File: src/rtl/alu_muldiv_pkg.sv
`default_nettype none
// ============================================================================
//  Module      : alu_muldiv_pkg
//  Description : Shared types and op-decoding helpers for the iterative
//                RV32M/RV64M multiply/divide unit.
//  Revision    : 1.0  initial release
// ============================================================================
package alu_muldiv_pkg;

    // Operation encoding equals the instruction funct3 field
    typedef enum logic [2:0] {
        OP_MUL    = 3'b000,
        OP_MULH   = 3'b001,
        OP_MULHSU = 3'b010,
        OP_MULHU  = 3'b011,
        OP_DIV    = 3'b100,
        OP_DIVU   = 3'b101,
        OP_REM    = 3'b110,
        OP_REMU   = 3'b111
    } md_op_e;

    typedef enum logic [1:0] {
        IDLE  = 2'd0,
        CALC  = 2'd1,
        FIXUP = 2'd2,
        DONE  = 2'd3
    } md_state_e;

    // Divide and remainder ops all have funct3[2] set
    function automatic logic is_div(input md_op_e op);
        return op[2];
    endfunction

    // rs1 is two's complement for MULH, MULHSU, DIV and REM
    function automatic logic is_signed_rs1(input md_op_e op);
        return (op == OP_MULH) || (op == OP_MULHSU) ||
               (op == OP_DIV)  || (op == OP_REM);
    endfunction

    // rs2 is two's complement for MULH, DIV and REM (MULHSU treats it unsigned)
    function automatic logic is_signed_rs2(input md_op_e op);
        return (op == OP_MULH) || (op == OP_DIV) || (op == OP_REM);
    endfunction

endpackage : alu_muldiv_pkg
`default_nettype wire

File: src/rtl/alu_muldiv.sv
`default_nettype none
// ============================================================================
//  Module      : alu_muldiv
//  Description : Iterative one-bit-per-cycle multiply/divide unit for the
//                M extension, with valid/ready handshakes and flush abort.
//                Magnitudes are processed unsigned; signs are applied in FIXUP.
//  Revision    : 1.0  initial release
// ============================================================================
module alu_muldiv
    import alu_muldiv_pkg::*;
#(
    parameter int XLEN  = 32,
    parameter int CNT_W = $clog2(XLEN) + 1
) (
    input  logic            clk,
    input  logic            rst,
    input  logic            in_valid,
    output logic            in_ready,
    input  logic [2:0]      op,
    input  logic [XLEN-1:0] rs1_data,
    input  logic [XLEN-1:0] rs2_data,
    input  logic            flush,
    output logic            out_valid,
    input  logic            out_ready,
    output logic [XLEN-1:0] result,
    output logic            busy
);

    localparam logic [XLEN-1:0] c_most_neg = {1'b1, {(XLEN-1){1'b0}}};

    md_state_e         r_state;
    md_state_e         w_next_state;
    md_op_e            r_op;
    logic              r_neg_res;     // product/quotient sign flip
    logic              r_neg_rem;     // remainder follows dividend sign
    logic [XLEN-1:0]   r_abs_a;       // |rs1|: multiplicand
    logic [XLEN-1:0]   r_abs_b;       // |rs2|: divisor
    logic [2*XLEN-1:0] r_prod;        // high: partial sum, low: multiplier bits
    logic [XLEN-1:0]   r_rem;
    logic [XLEN-1:0]   r_quo;         // dividend bits shift out, quotient bits in
    logic [CNT_W-1:0]  r_cnt;
    logic [XLEN-1:0]   r_result;

    md_op_e            w_op;
    logic              w_accept;
    logic              w_s1;
    logic              w_s2;
    logic [XLEN-1:0]   w_abs1;
    logic [XLEN-1:0]   w_abs2;
    logic              w_div0;
    logic              w_ovf;
    logic              w_fast;
    logic [XLEN-1:0]   w_fast_result;
    logic [XLEN:0]     w_mul_sum;
    logic [XLEN:0]     w_div_shift;
    logic [XLEN:0]     w_div_sub;
    logic [2*XLEN-1:0] w_prod_fix;
    logic [XLEN-1:0]   w_quo_fix;
    logic [XLEN-1:0]   w_rem_fix;
    logic [XLEN-1:0]   w_fix_result;

    assign w_op     = md_op_e'(op);
    // in_ready is purely IDLE; flush vetoes the accept itself
    assign w_accept = in_valid && (r_state == IDLE) && !flush;
    assign w_s1     = is_signed_rs1(w_op) && rs1_data[XLEN-1];
    assign w_s2     = is_signed_rs2(w_op) && rs2_data[XLEN-1];
    // Negating the most-negative value yields 2^(XLEN-1), the correct magnitude
    assign w_abs1   = w_s1 ? (~rs1_data + 1'b1) : rs1_data;
    assign w_abs2   = w_s2 ? (~rs2_data + 1'b1) : rs2_data;
    assign w_div0   = is_div(w_op) && (rs2_data == '0);
    assign w_ovf    = ((w_op == OP_DIV) || (w_op == OP_REM)) &&
                      (rs1_data == c_most_neg) && (rs2_data == '1);
    assign w_fast   = w_div0 || w_ovf;

    // Architecturally defined results for divide-by-zero and signed overflow
    always_comb begin
        w_fast_result = '0;
        if (w_div0) begin
            w_fast_result = w_op[1] ? rs1_data : '1;
        end else if (w_ovf) begin
            w_fast_result = w_op[1] ? '0 : rs1_data;
        end
    end

    // One shift-add step and one restoring-divide step per CALC cycle
    assign w_mul_sum   = {1'b0, r_prod[2*XLEN-1:XLEN]} +
                         (r_prod[0] ? {1'b0, r_abs_a} : {(XLEN+1){1'b0}});
    assign w_div_shift = {r_rem, r_quo[XLEN-1]};
    assign w_div_sub   = w_div_shift - {1'b0, r_abs_b};

    assign w_prod_fix = r_neg_res ? (~r_prod + 1'b1) : r_prod;
    assign w_quo_fix  = r_neg_res ? (~r_quo + 1'b1)  : r_quo;
    assign w_rem_fix  = r_neg_rem ? (~r_rem + 1'b1)  : r_rem;

    // Final result selection after sign correction
    always_comb begin
        w_fix_result = '0;
        unique case (r_op)
            OP_MUL:                        w_fix_result = w_prod_fix[XLEN-1:0];
            OP_MULH, OP_MULHSU, OP_MULHU:  w_fix_result = w_prod_fix[2*XLEN-1:XLEN];
            OP_DIV, OP_DIVU:               w_fix_result = w_quo_fix;
            OP_REM, OP_REMU:               w_fix_result = w_rem_fix;
            default:                       w_fix_result = '0;
        endcase
    end

    // State register
    always_ff @(posedge clk or posedge rst) begin
        if (rst) begin
            r_state <= IDLE;
        end else begin
            r_state <= w_next_state;
        end
    end

    // Next-state logic; flush overrides every transition
    always_comb begin
        w_next_state = r_state;
        if (flush) begin
            w_next_state = IDLE;
        end else begin
            unique case (r_state)
                IDLE:    if (w_accept) w_next_state = w_fast ? DONE : CALC;
                CALC:    if (r_cnt == CNT_W'(1)) w_next_state = FIXUP;
                FIXUP:   w_next_state = DONE;
                DONE:    if (out_ready) w_next_state = IDLE;
                default: w_next_state = IDLE;
            endcase
        end
    end

    // Handshake and status outputs decoded from state only
    always_comb begin
        in_ready  = 1'b0;
        out_valid = 1'b0;
        busy      = 1'b1;
        unique case (r_state)
            IDLE: begin
                in_ready = 1'b1;
                busy     = 1'b0;
            end
            DONE:    out_valid = 1'b1;
            default: ;
        endcase
    end

    // Operand capture on accept, then iterate while in CALC
    always_ff @(posedge clk or posedge rst) begin
        if (rst) begin
            r_op      <= OP_MUL;
            r_neg_res <= 1'b0;
            r_neg_rem <= 1'b0;
            r_abs_a   <= '0;
            r_abs_b   <= '0;
            r_prod    <= '0;
            r_rem     <= '0;
            r_quo     <= '0;
            r_cnt     <= '0;
        end else if (w_accept) begin
            r_op      <= w_op;
            r_neg_res <= w_s1 ^ w_s2;
            r_neg_rem <= w_s1;
            r_abs_a   <= w_abs1;
            r_abs_b   <= w_abs2;
            r_prod    <= {{XLEN{1'b0}}, w_abs2};
            r_rem     <= '0;
            r_quo     <= w_abs1;
            r_cnt     <= CNT_W'(XLEN);
        end else if (r_state == CALC) begin
            r_cnt <= r_cnt - CNT_W'(1);
            if (is_div(r_op)) begin
                if (!w_div_sub[XLEN]) begin
                    r_rem <= w_div_sub[XLEN-1:0];
                    r_quo <= {r_quo[XLEN-2:0], 1'b1};
                end else begin
                    r_rem <= w_div_shift[XLEN-1:0];
                    r_quo <= {r_quo[XLEN-2:0], 1'b0};
                end
            end else begin
                r_prod <= {w_mul_sum, r_prod[XLEN-1:1]};
            end
        end
    end

    // Result register: loaded by the fast path or by FIXUP, held otherwise
    always_ff @(posedge clk or posedge rst) begin
        if (rst) begin
            r_result <= '0;
        end else if (w_accept && w_fast) begin
            r_result <= w_fast_result;
        end else if ((r_state == FIXUP) && !flush) begin
            r_result <= w_fix_result;
        end
    end

    assign result = r_result;

endmodule : alu_muldiv
`default_nettype wire

File: config.mk
export PLATFORM = asap7
export DESIGN_NAME = alu_muldiv
export DESIGN_NICKNAME = d
export VERILOG_FILES = /design/src/rtl/alu_muldiv_pkg.sv /design/src/rtl/alu_muldiv.sv
export SDC_FILE = /design/constraint.sdc
export NUM_CORES = 1
export LEC_CHECK = 0
export ABC_AREA = 1
export BUFFER_PORTS_ARGS = -buffer_cell BUFx4_ASAP7_75t_R
export CORE_MARGIN = 1
export CORE_UTILIZATION = 64
export CORNER = WC
export CTS_CLUSTER_DIAMETER = 10
export CTS_CLUSTER_SIZE = 40
export DETAILED_ROUTE_END_ITERATION = 6
export PLACE_DENSITY = 0.8
export SLEW_MARGIN = 0
export SYNTH_ARGS = -nofsm -noshare
export SYNTH_HDL_FRONTEND = slang
export SYNTH_SLANG_ARGS = --single-unit
File: constraint.sdc
# times in ps, capacitances in fF
create_clock -name clk -period 1670 [get_ports clk]
set_input_delay 250.5 -clock clk [delete_from_list [all_inputs] [get_ports clk]]
set_output_delay 250.5 -clock clk [all_outputs]
set_load 2 [all_outputs]
Word level (Yosys, flattened, before mapping). Index checks and enable logic that the tools add are counted.

Register bits after elaboration: 237. Latch bits: 0. RAM bits: 0. Bits in read-only memories: 0. Bits of input ports: 72. Output and inout bits: 35. Word-level logic and storage cells: 110. Memories kept: 0.

Add/subtract/negate cells: 8. $mul: 0. Divide/modulo/power cells: 0. Magnitude comparators: 0. Equality and inequality tests: 21. Shift-type cells: 0. Mux-type cells: 35. Bitwise gates (word level): 6. Reductions and logical operators: 29.

Operators with widths (count): 32-bit 2-to-1 mux (18); 64-bit 2-to-1 mux (4); 32-bit by 1-bit adder with 32-bit output (second input constant) (4); 32-bit inverter (4); 32-bit one-hot mux with 4 select lines (1); 64-bit by 1-bit adder with 64-bit output (second input constant) (1); 32-bit equality test (second input constant) (2); 64-bit inverter (1); 32-bit by 32-bit adder with 33-bit output (1); 33-bit by 32-bit subtractor with 33-bit output (1); 32-bit logical NOT (1); 3-bit equality test (second input constant) (6); 6-bit 2-to-1 mux (2); 2-bit 2-to-1 mux (5); 3-bit by 2-bit equality test with 1-bit output (second input constant) (3); 1-bit logical AND (9); 3-bit inequality test (second input constant) (3); 2-bit one-hot mux with 4 select lines (1); 1-bit logical OR (7); 3-bit by 1-bit equality test with 1-bit output (second input constant) (2); 6-bit by 1-bit equality test with 1-bit output (second input constant) (1); 2-bit nonzero test (3); 6-bit by 1-bit subtractor with 6-bit output (second input constant) (1); 2-bit equality test (second input constant) (2); 11 further kinds (16).

Longest topological paths before layout. Gate-level depths: netlist of run 1.

Word-level depth: 9. Gate-level depth with buffers: 15. Depth with buffers taken out: 14.

Worst setup path before layout of run 1. OpenSTA, ideal clock, no wires.

Path type: input-to-reg. Start: input port rs1_data[0]. End: register r_result[12] (netlist: result[12]). Library setup time: 36.4 ps. Data arrival time: 651.6 ps. Required time: 1633.6 ps. Path slack: 982.1 ps. Stages on the path: 13. Buffers on the path: 2. Cells stage by stage: NOR2x1 NAND2x2 NOR2x2 NAND3x1 NOR2x2 AND2x2 NAND3x1 NOR2x1 OAI21x1 BUFx6f BUFx6f OAI21x1 AOI21x1.

Cells in the longest elaborated chain, start to end: 6. Elaborated cells between the ends (all ways): 9. Classes of those cells: 1 x eq/ne; 3 x mux; 5 x reduce/logical.

RTL lines: start: declaration (line alu_muldiv.sv:20) `input logic [XLEN-1:0] rs1_data,`; 32-bit equality test * (line alu_muldiv.sv:72) `(rs1_data == c_most_neg) && (rs2_data == '1);`; 1-bit logical AND * (line alu_muldiv.sv:71) `assign w_ovf = ((w_op == OP_DIV) || (w_op == OP_REM)) &&`; 1-bit logical AND * (line alu_muldiv.sv:72); 32-bit 2-to-1 mux or 1-bit logical OR (tied branches) (line alu_muldiv.sv:80, alu_muldiv.sv:73); 32-bit 2-to-1 mux or 1-bit logical AND (tied branches) (line alu_muldiv.sv:78, alu_muldiv.sv:189); 32-bit 2-to-1 mux or 2-bit nonzero test (tied branches); end signal: assignment (line alu_muldiv.sv:190) `r_result <= w_fast_result;`; end signal: assignment (line alu_muldiv.sv:192) `r_result <= w_fix_result;`; end: declaration (line alu_muldiv.sv:42) `logic [XLEN-1:0] r_result;`.

Every way passes the cells marked *; elsewhere a longest branch is shown, timed or not. A chain may end at the register's enable or synchronous reset.

Final worst setup path of run 1.
Start: input port flush. End: register r_quo[31].

Cells in the longest elaborated chain, start to end: 4. Elaborated cells between the ends (all ways): 6. Classes of those cells: 1 x mux; 5 x reduce/logical.

RTL lines: start: declaration (line alu_muldiv.sv:22) `input logic flush,`; 1-bit logical NOT * (line alu_muldiv.sv:64) `assign w_accept = in_valid && (r_state == IDLE) && !flush;`; 1-bit logical AND * (line alu_muldiv.sv:64); 2-bit nonzero test (no line); 2-bit AND reduction (no line); end signal: assignment (line alu_muldiv.sv:167) `r_quo <= w_abs1;`; end signal: assignment (line alu_muldiv.sv:174) `r_quo <= {r_quo[XLEN-2:0], 1'b1};`; end signal: assignment (line alu_muldiv.sv:177) `r_quo <= {r_quo[XLEN-2:0], 1'b0};`; end: declaration (line alu_muldiv.sv:40) `logic [XLEN-1:0] r_quo;`.

Marked as above.

==> metrics.csv, run 1 <==
stage;metric;value;unit
route;first_pass_iters;4;
power;irDropWorstVdd;0.00152;V
sta;period_share;59.5;%
setup_path;required;1769;ps
setup_path;timing.rr.end;r_quo[31];
cts;htreeDepth;1;
setup_path;slowest_delay;128;ps
floorplanning;die-width;26.6;um
route;routed_wl;10.7;mm
logic_synthesis;synth_seq_area_share;23.2;%
grt;grt_usage;17.9;%
route;via_per_inst;8.21;
hold_path;hp-class;register to register;
route;route.detailed.drc;0;
setup_path;r2r_slack;711;ps
grt;globalRouteOverflowTotal;0;
logic_synthesis;synth_top_cell_area_share;23.2;%
finish;nNetsFinal;3708;
sta;finalSetupTns;0;ps
route;drt_iter0_drc;735;
placed_design;place_area;401;um2
setup_path;rr_startpoint;r_state[1];
hold_path;min_to;r_abs_a[27];
logic_synthesis;syn-mean-instance-area;0.114;um2
setup_path;crit_path_end_kind;register;
route;ant_nets;0;
run_status;status;finished, final reports clean;
logic_synthesis;yosys-top-cells-area;DFFASRHQNx1 23%, OAI21x1 12%, NAND2x1 10%;
setup_path;path_cells;BUFx4 -> INVx1 -> NAND2x1 -> NOR2x1 -> INVx3 -> BUFx2 -> NAND2x1 -> BUFx2 -> INVx2 -> AO32x1 -> AOI21x1;
logic_synthesis;synth-main-ff-cell;DFFASRHQNx1;
grt;grt_start_max_net_pins;87;
cts;cts_buffers;20;
floorplanning;fp-row-count;90;
route;post_drt_wl_per_cell;2.79;um
logic_synthesis;syn_area;387;um2
setup_path;r2r_cells;9;
power;powerDensity;3850;mW/mm2
finish;syn2layout_area_growth;6.59;%
route;wl_m4;1.65;mm
logic_synthesis;synthArstFlopShare;100;%
hold_path;whs_path_depth;1;
route;vias;31400;
placed_design;portBuffers;106;
sta;max_slew_margin;7.19;%
cts;clock_tree.root_cell;BUFx8;
setup_path;startpoint_type;input pin;
cts;cts_resized;0;
cts;cts_setup_buffers;0;
floorplanning;top_level_ports;107;
logic_synthesis;synthTopCellsByCount;475 x INVx1, 445 x NAND2x1, 383 x OAI21x1, 365 x NOR2x1, 268 x AOI21x1;
logic_synthesis;ys_ff_latch;237;
cts;cts_tree;done;
logic_synthesis;synth_cells;3404;
sta;timing.hold.ws;86.2;ps
power;power.total;1.59;mW
power;power_leakage;4250;nW
sta;period_minus_slack;994;ps
sta;rsz0062_at_grt;false;
setup_path;crit_buf_inv;6;
cts;clk_pin_slew;26;ps
route;route.m3.wl;5.37;mm
sta;finalSetupViolCount;0;
cts;hold_buffers;0;
finish;n_antenna_cell;0;
cts;insertion_delay;136;ps
setup_path;crit_arrival;1093;ps
placed_design;gp_congestion;0.666;
logic_synthesis;synth_top_area_cell;DFFASRHQNx1;
floorplanning;coreArea;596;um2
grt;grt_pass1_wl;15.8;mm
setup_path;path_class;input pin to register;
grt;grt_pass1_vias;27600;
sta;worst_slew_pin_slew;297;ps
setup_path;critPathMaxFanout;34;
sta;fmax;1.01;GHz
logic_synthesis;ys_warn_count;1;
sta;setup_ws;676;ps
logic_synthesis;yosysMostFrequentCell;INVx1;
placed_design;dp_hpwl;8.72;mm
route;drt-m2-wl;3.24;mm
sta;finalClockSkew;16.3;ps
floorplanning;dieArea;707;um2
placed_design;place_ws;568;ps
finish;final_layout_size_suffix_gt1_share;16.4;%
sta;hold_viol_final;0;
setup_path;cp_top_family;buffers and inverters;
run;drv_cap;0;
setup_path;slowest_stage;BUFx2;
cts;cts_sinks;237;
floorplanning;initial_utilization;65.0;%
logic_synthesis;synth_cell_types;45;
floorplanning;die_height;26.6;um
finish;finish.instance_area;413;um2
sta;maxSlewViolCount;0;
hold_path;min-delay-start;r_abs_a[27];
cts;clockBufferDepth;3;
## layout make-up
class	count	area [um2]
Tie cell	237	10.4
Inverter	487	21.7
Fill cell	3172	183
Timing Repair Buffer	137	13.5
Clock inverter	14	4.58
Tap cell	180	5.25
Sequential cell	237	89.8
Multi-Input combinational cell	2514	261
Clock buffer	22	6.47
## registers in the layout, summed over array words and instances (netlist names), 2 cells and up
| signal | flops |
|---|---|
| r_abs_b | 32 |
| r_state | 2 |
| r_op | 3 |
| result | 32 |
| r_prod | 64 |
| r_rem | 32 |
| r_cnt | 6 |
| r_abs_a | 32 |
| r_quo | 32 |
## report_power, final
group          switching [mW]  internal [mW]  total [mW]  leakage (nW)
combinational           0.694          0.426        1.12          3510
sequential              0.103          0.212       0.315           539
clock                  0.0736         0.0747       0.149           202
## cell families after synthesis
kind of cell | share of synthesized area (%)
buffers and inverters | 9.38
other | 0.0113
flip-flops | 23.2
adder cells (fa/ha/maj) | 0.241
XOR/XNOR | 3.67
AO/OA/AOI/OAI | 30.0
AND/OR/NAND/NOR | 33.5
## stage by stage
step,utilization [%],cells
final,69.2,3828
after global placement,67.4,3792
after CTS,69.2,3828
after floorplan,-,3640
after global routing,69.2,3828
after detailed placement,67.4,3792
## how the worst max path moves through the flow
stage / start / end / slack [ps] / cells after the start
6_report: flush / r_quo[31] / 676 / 11
3_5_place_dp: flush / r_quo[31] / 568 / 11
5_1_grt: flush / r_quo[31] / 661 / 11
4_1_cts: flush / r_quo[31] / 704 / 11
3_3_place_gp: flush / r_quo[31] / 577 / 11
2_1_floorplan: rst / r_abs_a[0] / 270 / 1
## cells in the final DEF (no fill, tap or decap), drive strengths merged, types with 9 or more instances in the layout
cell type | netlist | layout
INV | 487 | 492
NAND3 | 56 | 56
XNOR2 | 17 | 17
DFFASRHQN | 237 | 237
AND3 | 117 | 117
AO221 | 11 | 11
NOR3 | 21 | 21
OR2 | 27 | 27
AOI22 | 36 | 36
NAND2 | 457 | 457
BUF | 165 | 159
XOR2 | 71 | 71
OR3 | 91 | 91
AND2 | 173 | 173
AO32 | 15 | 15
AO21 | 208 | 208
OAI22 | 17 | 17
OA21 | 82 | 82
TIEHI | 1 | 237
AOI21 | 268 | 268
NOR2 | 387 | 387
OR4 | 10 | 10
CKINVDC | 0 | 9
OAI21 | 383 | 383
AND4 | 43 | 43
## per-layer routing
metal  up-vias  track usage (%)  share of wire (%)
M1       11300                -                  -
M2       17000             39.9                 30
M3        2809             38.0                 50
M4         213             4.93                 15
M5          20             4.17                3.8
M6           0            0.133               0.16
M7           -                0                  0
Note: power is estimated with default switching activity, not from simulation.
==> run 2, diff against run 1 <==
ABC_AREA = 0   (was 1)
CORE_UTILIZATION = 63   (was 64)
PLACE_DENSITY = 0.79   (was 0.8)
clock period = 1011 ps   (was 1670 ps; I/O delays follow)
==> run 2 against run 1 <==
Compared with the run above: clock skew fell by 2.4 ps; setup slack worse by 480 ps; synthesized cell count fell by 31%; cell area decreased by 19%; utilization shrank 1.4 points; sequential share of layout area is 5.2 points higher; critical endpoint is now r_rem[20]; highest routed layer unchanged.
==> metrics.csv, run 2 <==
stage;metric;value;unit;change
logic_synthesis;syn_area;311;um2;-20%
grt;globalRouteOverflowTotal;0;;unchanged
cts;cts_setup_buffers;0;;unchanged
floorplanning;initial_utilization;63.3;%;-1.7 points
sta;finalClockSkew;13.9;ps;-2.41 ps
logic_synthesis;synth_cells;2359;;-31%
floorplanning;coreArea;491;um2;-18%
setup_path;crit_arrival;903;ps;-190 ps
grt;grt_start_max_net_pins;90;;+3.4%
route;post_drt_wl_per_cell;2.96;um;+6.2%
setup_path;path_class;register to register;;
logic_synthesis;yosysMostFrequentCell;DFFASRHQNx1;;
grt;gr-usage-m3;32.0;%;-5.9 points
route;drt_iter0_drc;846;;+15%
run_status;status;finished, final reports clean;;
grt;grt.busiest_layer;M2;;
cts;cts_buffers;17;;-15%
grt;grt_util_m2;39.0;%;-0.89 points
sta;period_share;80.9;%;
sta;worst_slew_pin_slew;285;ps;-11.8 ps
finish;largest_reg_flops;64;;unchanged
finish;fin_util;67.9;%;-1.4 points
setup_path;r2r_slack;193;ps;-518 ps
grt;grt_usage;16.2;%;-1.7 points
setup_path;timing.rr.end;r_rem[20];;
sta;maxSlewViolCount;0;;unchanged
setup_path;rr_startpoint;r_abs_b[0];;
cts;hold_buffers;0;;unchanged
grt;grt_pass1_wl;12.0;mm;-24%
cts;clockBufferDepth;3;;unchanged
placed_design;portBuffers;106;;unchanged
route;route.detailed.drc;0;;unchanged
sta;finalSetupTns;0;ps;unchanged
cts;clock_tree.root_cell;BUFx8;;
sta;period_minus_slack;818;ps;
logic_synthesis;synth-main-ff-cell;DFFASRHQNx1;;
floorplanning;die-width;24.2;um;-8.9%
setup_path;required;1096;ps;-673 ps
route;vias;24300;;-23%
logic_synthesis;synth_seq_area_share;28.9;%;+5.7 points
sta;hold_viol_final;0;;unchanged
hold_path;hp-class;input pin to asynchronous set/reset pin;;
logic_synthesis;synth_top_cell_area_share;28.9;%;+5.7 points
power;p_clk_share;11.4;%;+2.0 points
cts;clk_pin_slew;28;ps;+2 ps
logic_synthesis;synth_cell_types;41;;-8.9%
logic_synthesis;ys_warn_count;1;;unchanged
cts;cts_tree;done;;
logic_synthesis;synthTopCellsByCount;237 x DFFASRHQNx1, 231 x AO21x1, 199 x XNOR2x2, 193 x BUFx2, 174 x AND2x2;;
logic_synthesis;synthArstFlopShare;100;%;unchanged
logic_synthesis;ys_ff_latch;237;;unchanged
setup_path;crit_path_end_kind;register;;
route;first_pass_iters;6;;+2
finish;n_antenna_cell;0;;unchanged
placed_design;dp_hpwl;6.23;mm;-29%
cts;insertion_delay;127;ps;-10 ps
cts;cts_resized;0;;unchanged
setup_path;setup.worst_path.start;r_abs_b[0];;
finish;final_layout_size_suffix_gt1_share;35.6;%;+19 points
floorplanning;die_height;24.2;um;-8.9%
power;p_int;942;uW;+32%
sta;max_slew_margin;10.9;%;+3.7 points
power;p_comb_share;61.2;%;-9.6 points
grt;gr-usage-m4;6.92;%;+2.0 points
placed_design;place_inst;2698;;-29%
floorplanning;top_level_ports;107;;unchanged
power;power_leakage;3580;nW;-16%
run;drv_cap;0;;unchanged
floorplanning;dieArea;587;um2;-17%
route;routed_wl;8.08;mm;-24%
power;irDropWorstVdd;0.00220;V;+45%
logic_synthesis;syn-mean-instance-area;0.132;um2;+16%
finish;nNetsFinal;2627;;-29%
finish;syn2layout_area_growth;7.19;%;
grt;grt_pass1_vias;20500;;-26%
sta;finalSetupViolCount;0;;unchanged
power;powerDensity;4920;mW/mm2;+28%
finish;layout_common_cells;237 x DFFASRHQNx1, 237 x TIEHIx1, 231 x AO21x1;;
setup_path;r2r_cells;13;;+4
floorplanning;fp-row-count;82;;-8.9%
power;p_seq_share;27.4;%;+7.5 points
route;ant_nets;0;;unchanged
setup_path;critPathMaxFanout;13;;-62%
logic_synthesis;yosys-top-cells-area;DFFASRHQNx1 29%, XNOR2x2 10%, AO21x1 6.5%;;
power;swShare;42.3;%;-13 points
sta;rsz0062_at_grt;false;;
cts;cts_sinks;237;;unchanged
logic_synthesis;synth_top_area_cell;DFFASRHQNx1;;
power;power.switching;694;uW;-20%
cts;htreeDepth;1;;unchanged
setup_path;startpoint_type;register;;
finish;regMostFlops;r_prod;;
sta;fmax;1.22;GHz;
placed_design;gp_congestion;0.652;;-2.2%
finish;stdcell_count;2727;;-29%
route;via_per_inst;8.89;;+8.4%
run 2: cell types whose count changed after synthesis, moves of 30 or more:
cell     change
BUFx2       +75
OA21x2      +45
AOI21x1    -188
AO221x1     +42
INVx1      -336
NAND3x1     -39
XNOR2x2    +188
NAND2x1    -364
AO32x1      +36
OAI22x1     +30
MAJx2       +40
OAI21x1    -312
OR2x2       +39
NOR2x1     -278
run 2: cells by family (layout without fill, tap and decap cells):
| group | Yosys count | after routing | synth area share (%) |
|---|---|---|---|
| adder cells (fa/ha/maj) | 46 | 46 | 1.99 |
| buffers and inverters | 333 | 301 | 6.51 |
| flip-flops | 237 | 237 | 28.9 |
| AO/OA/AOI/OAI | 754 | 754 | 27.4 |
| XOR/XNOR | 275 | 275 | 14.2 |
| other | 1 | 237 | 0.0141 |
| AND/OR/NAND/NOR | 713 | 713 | 21.0 |
run 2: cell type report:
class	instances	area, um2
Clock buffer	18	5.09
Clock inverter	11	2.86
Fill cell	2582	158
Inverter	139	6.15
Multi-Input combinational cell	1788	201
Sequential cell	237	89.8
Tap cell	164	4.78
Tie cell	237	10.4
Timing Repair Buffer	133	13.4
run 2: worst max-delay path: stages (launching register included):
cell and delay (ps):
DFFASRHQNx1 102, INVx1 33, AND2x2 40, FAx1 39, MAJx2 58, OA211x2 61
OAI21x1 40, AND3x1 65, NOR3x1 40, OR3x1 98, BUFx5 77, AND2x2 41
XNOR2x2 41, AO32x1 35
run 2: worst max path at each step:
| stage | to | slack, ps |
|---|---|---|
| 2_1_floorplan | r_prod[51] | 40 |
| 3_3_place_gp | result[0] | 130 |
| 3_5_place_dp | result[0] | 118 |
| 4_1_cts | r_rem[20] | 204 |
| 5_1_grt | r_prod[59] | 167 |
| 6_report | r_rem[20] | 193 |
run 2: metrics by stage:
| step | cell area (um2) | setup WS, ps | total power, mW | hold slack, ps |
|---|---|---|---|---|
| 5_1_grt | 333 | 167 | 1.69 | 67.4 |
| 4_1_cts | 333 | 204 | 1.62 | 68.1 |
| 2_1_floorplan | 321 | 40.3 | 1.30 | 87.4 |
| 3_3_place_gp | 325 | 130 | 1.42 | 93.0 |
| 6_report | 333 | 193 | 1.64 | 68.3 |
| 3_5_place_dp | 325 | 118 | 1.44 | 95.4 |
run 2: per-layer routing:
metal,vias to the layer above,routed length (um)
M7,-,0
M6,0,3
M5,6,101
M4,122,1490
M3,2155,3860
M2,13500,2620
M1,8493,-
run 2: power groups by stage:
stage	Combinational, mW	Clock [mW]	Sequential, mW
6_report	1.00	0.187	0.449
5_1_grt	1.04	0.194	0.456
4_1_cts	0.990	0.186	0.446
3_5_place_dp	0.987	0	0.450
3_3_place_gp	0.976	0	0.448
2_1_floorplan	0.908	0	0.387
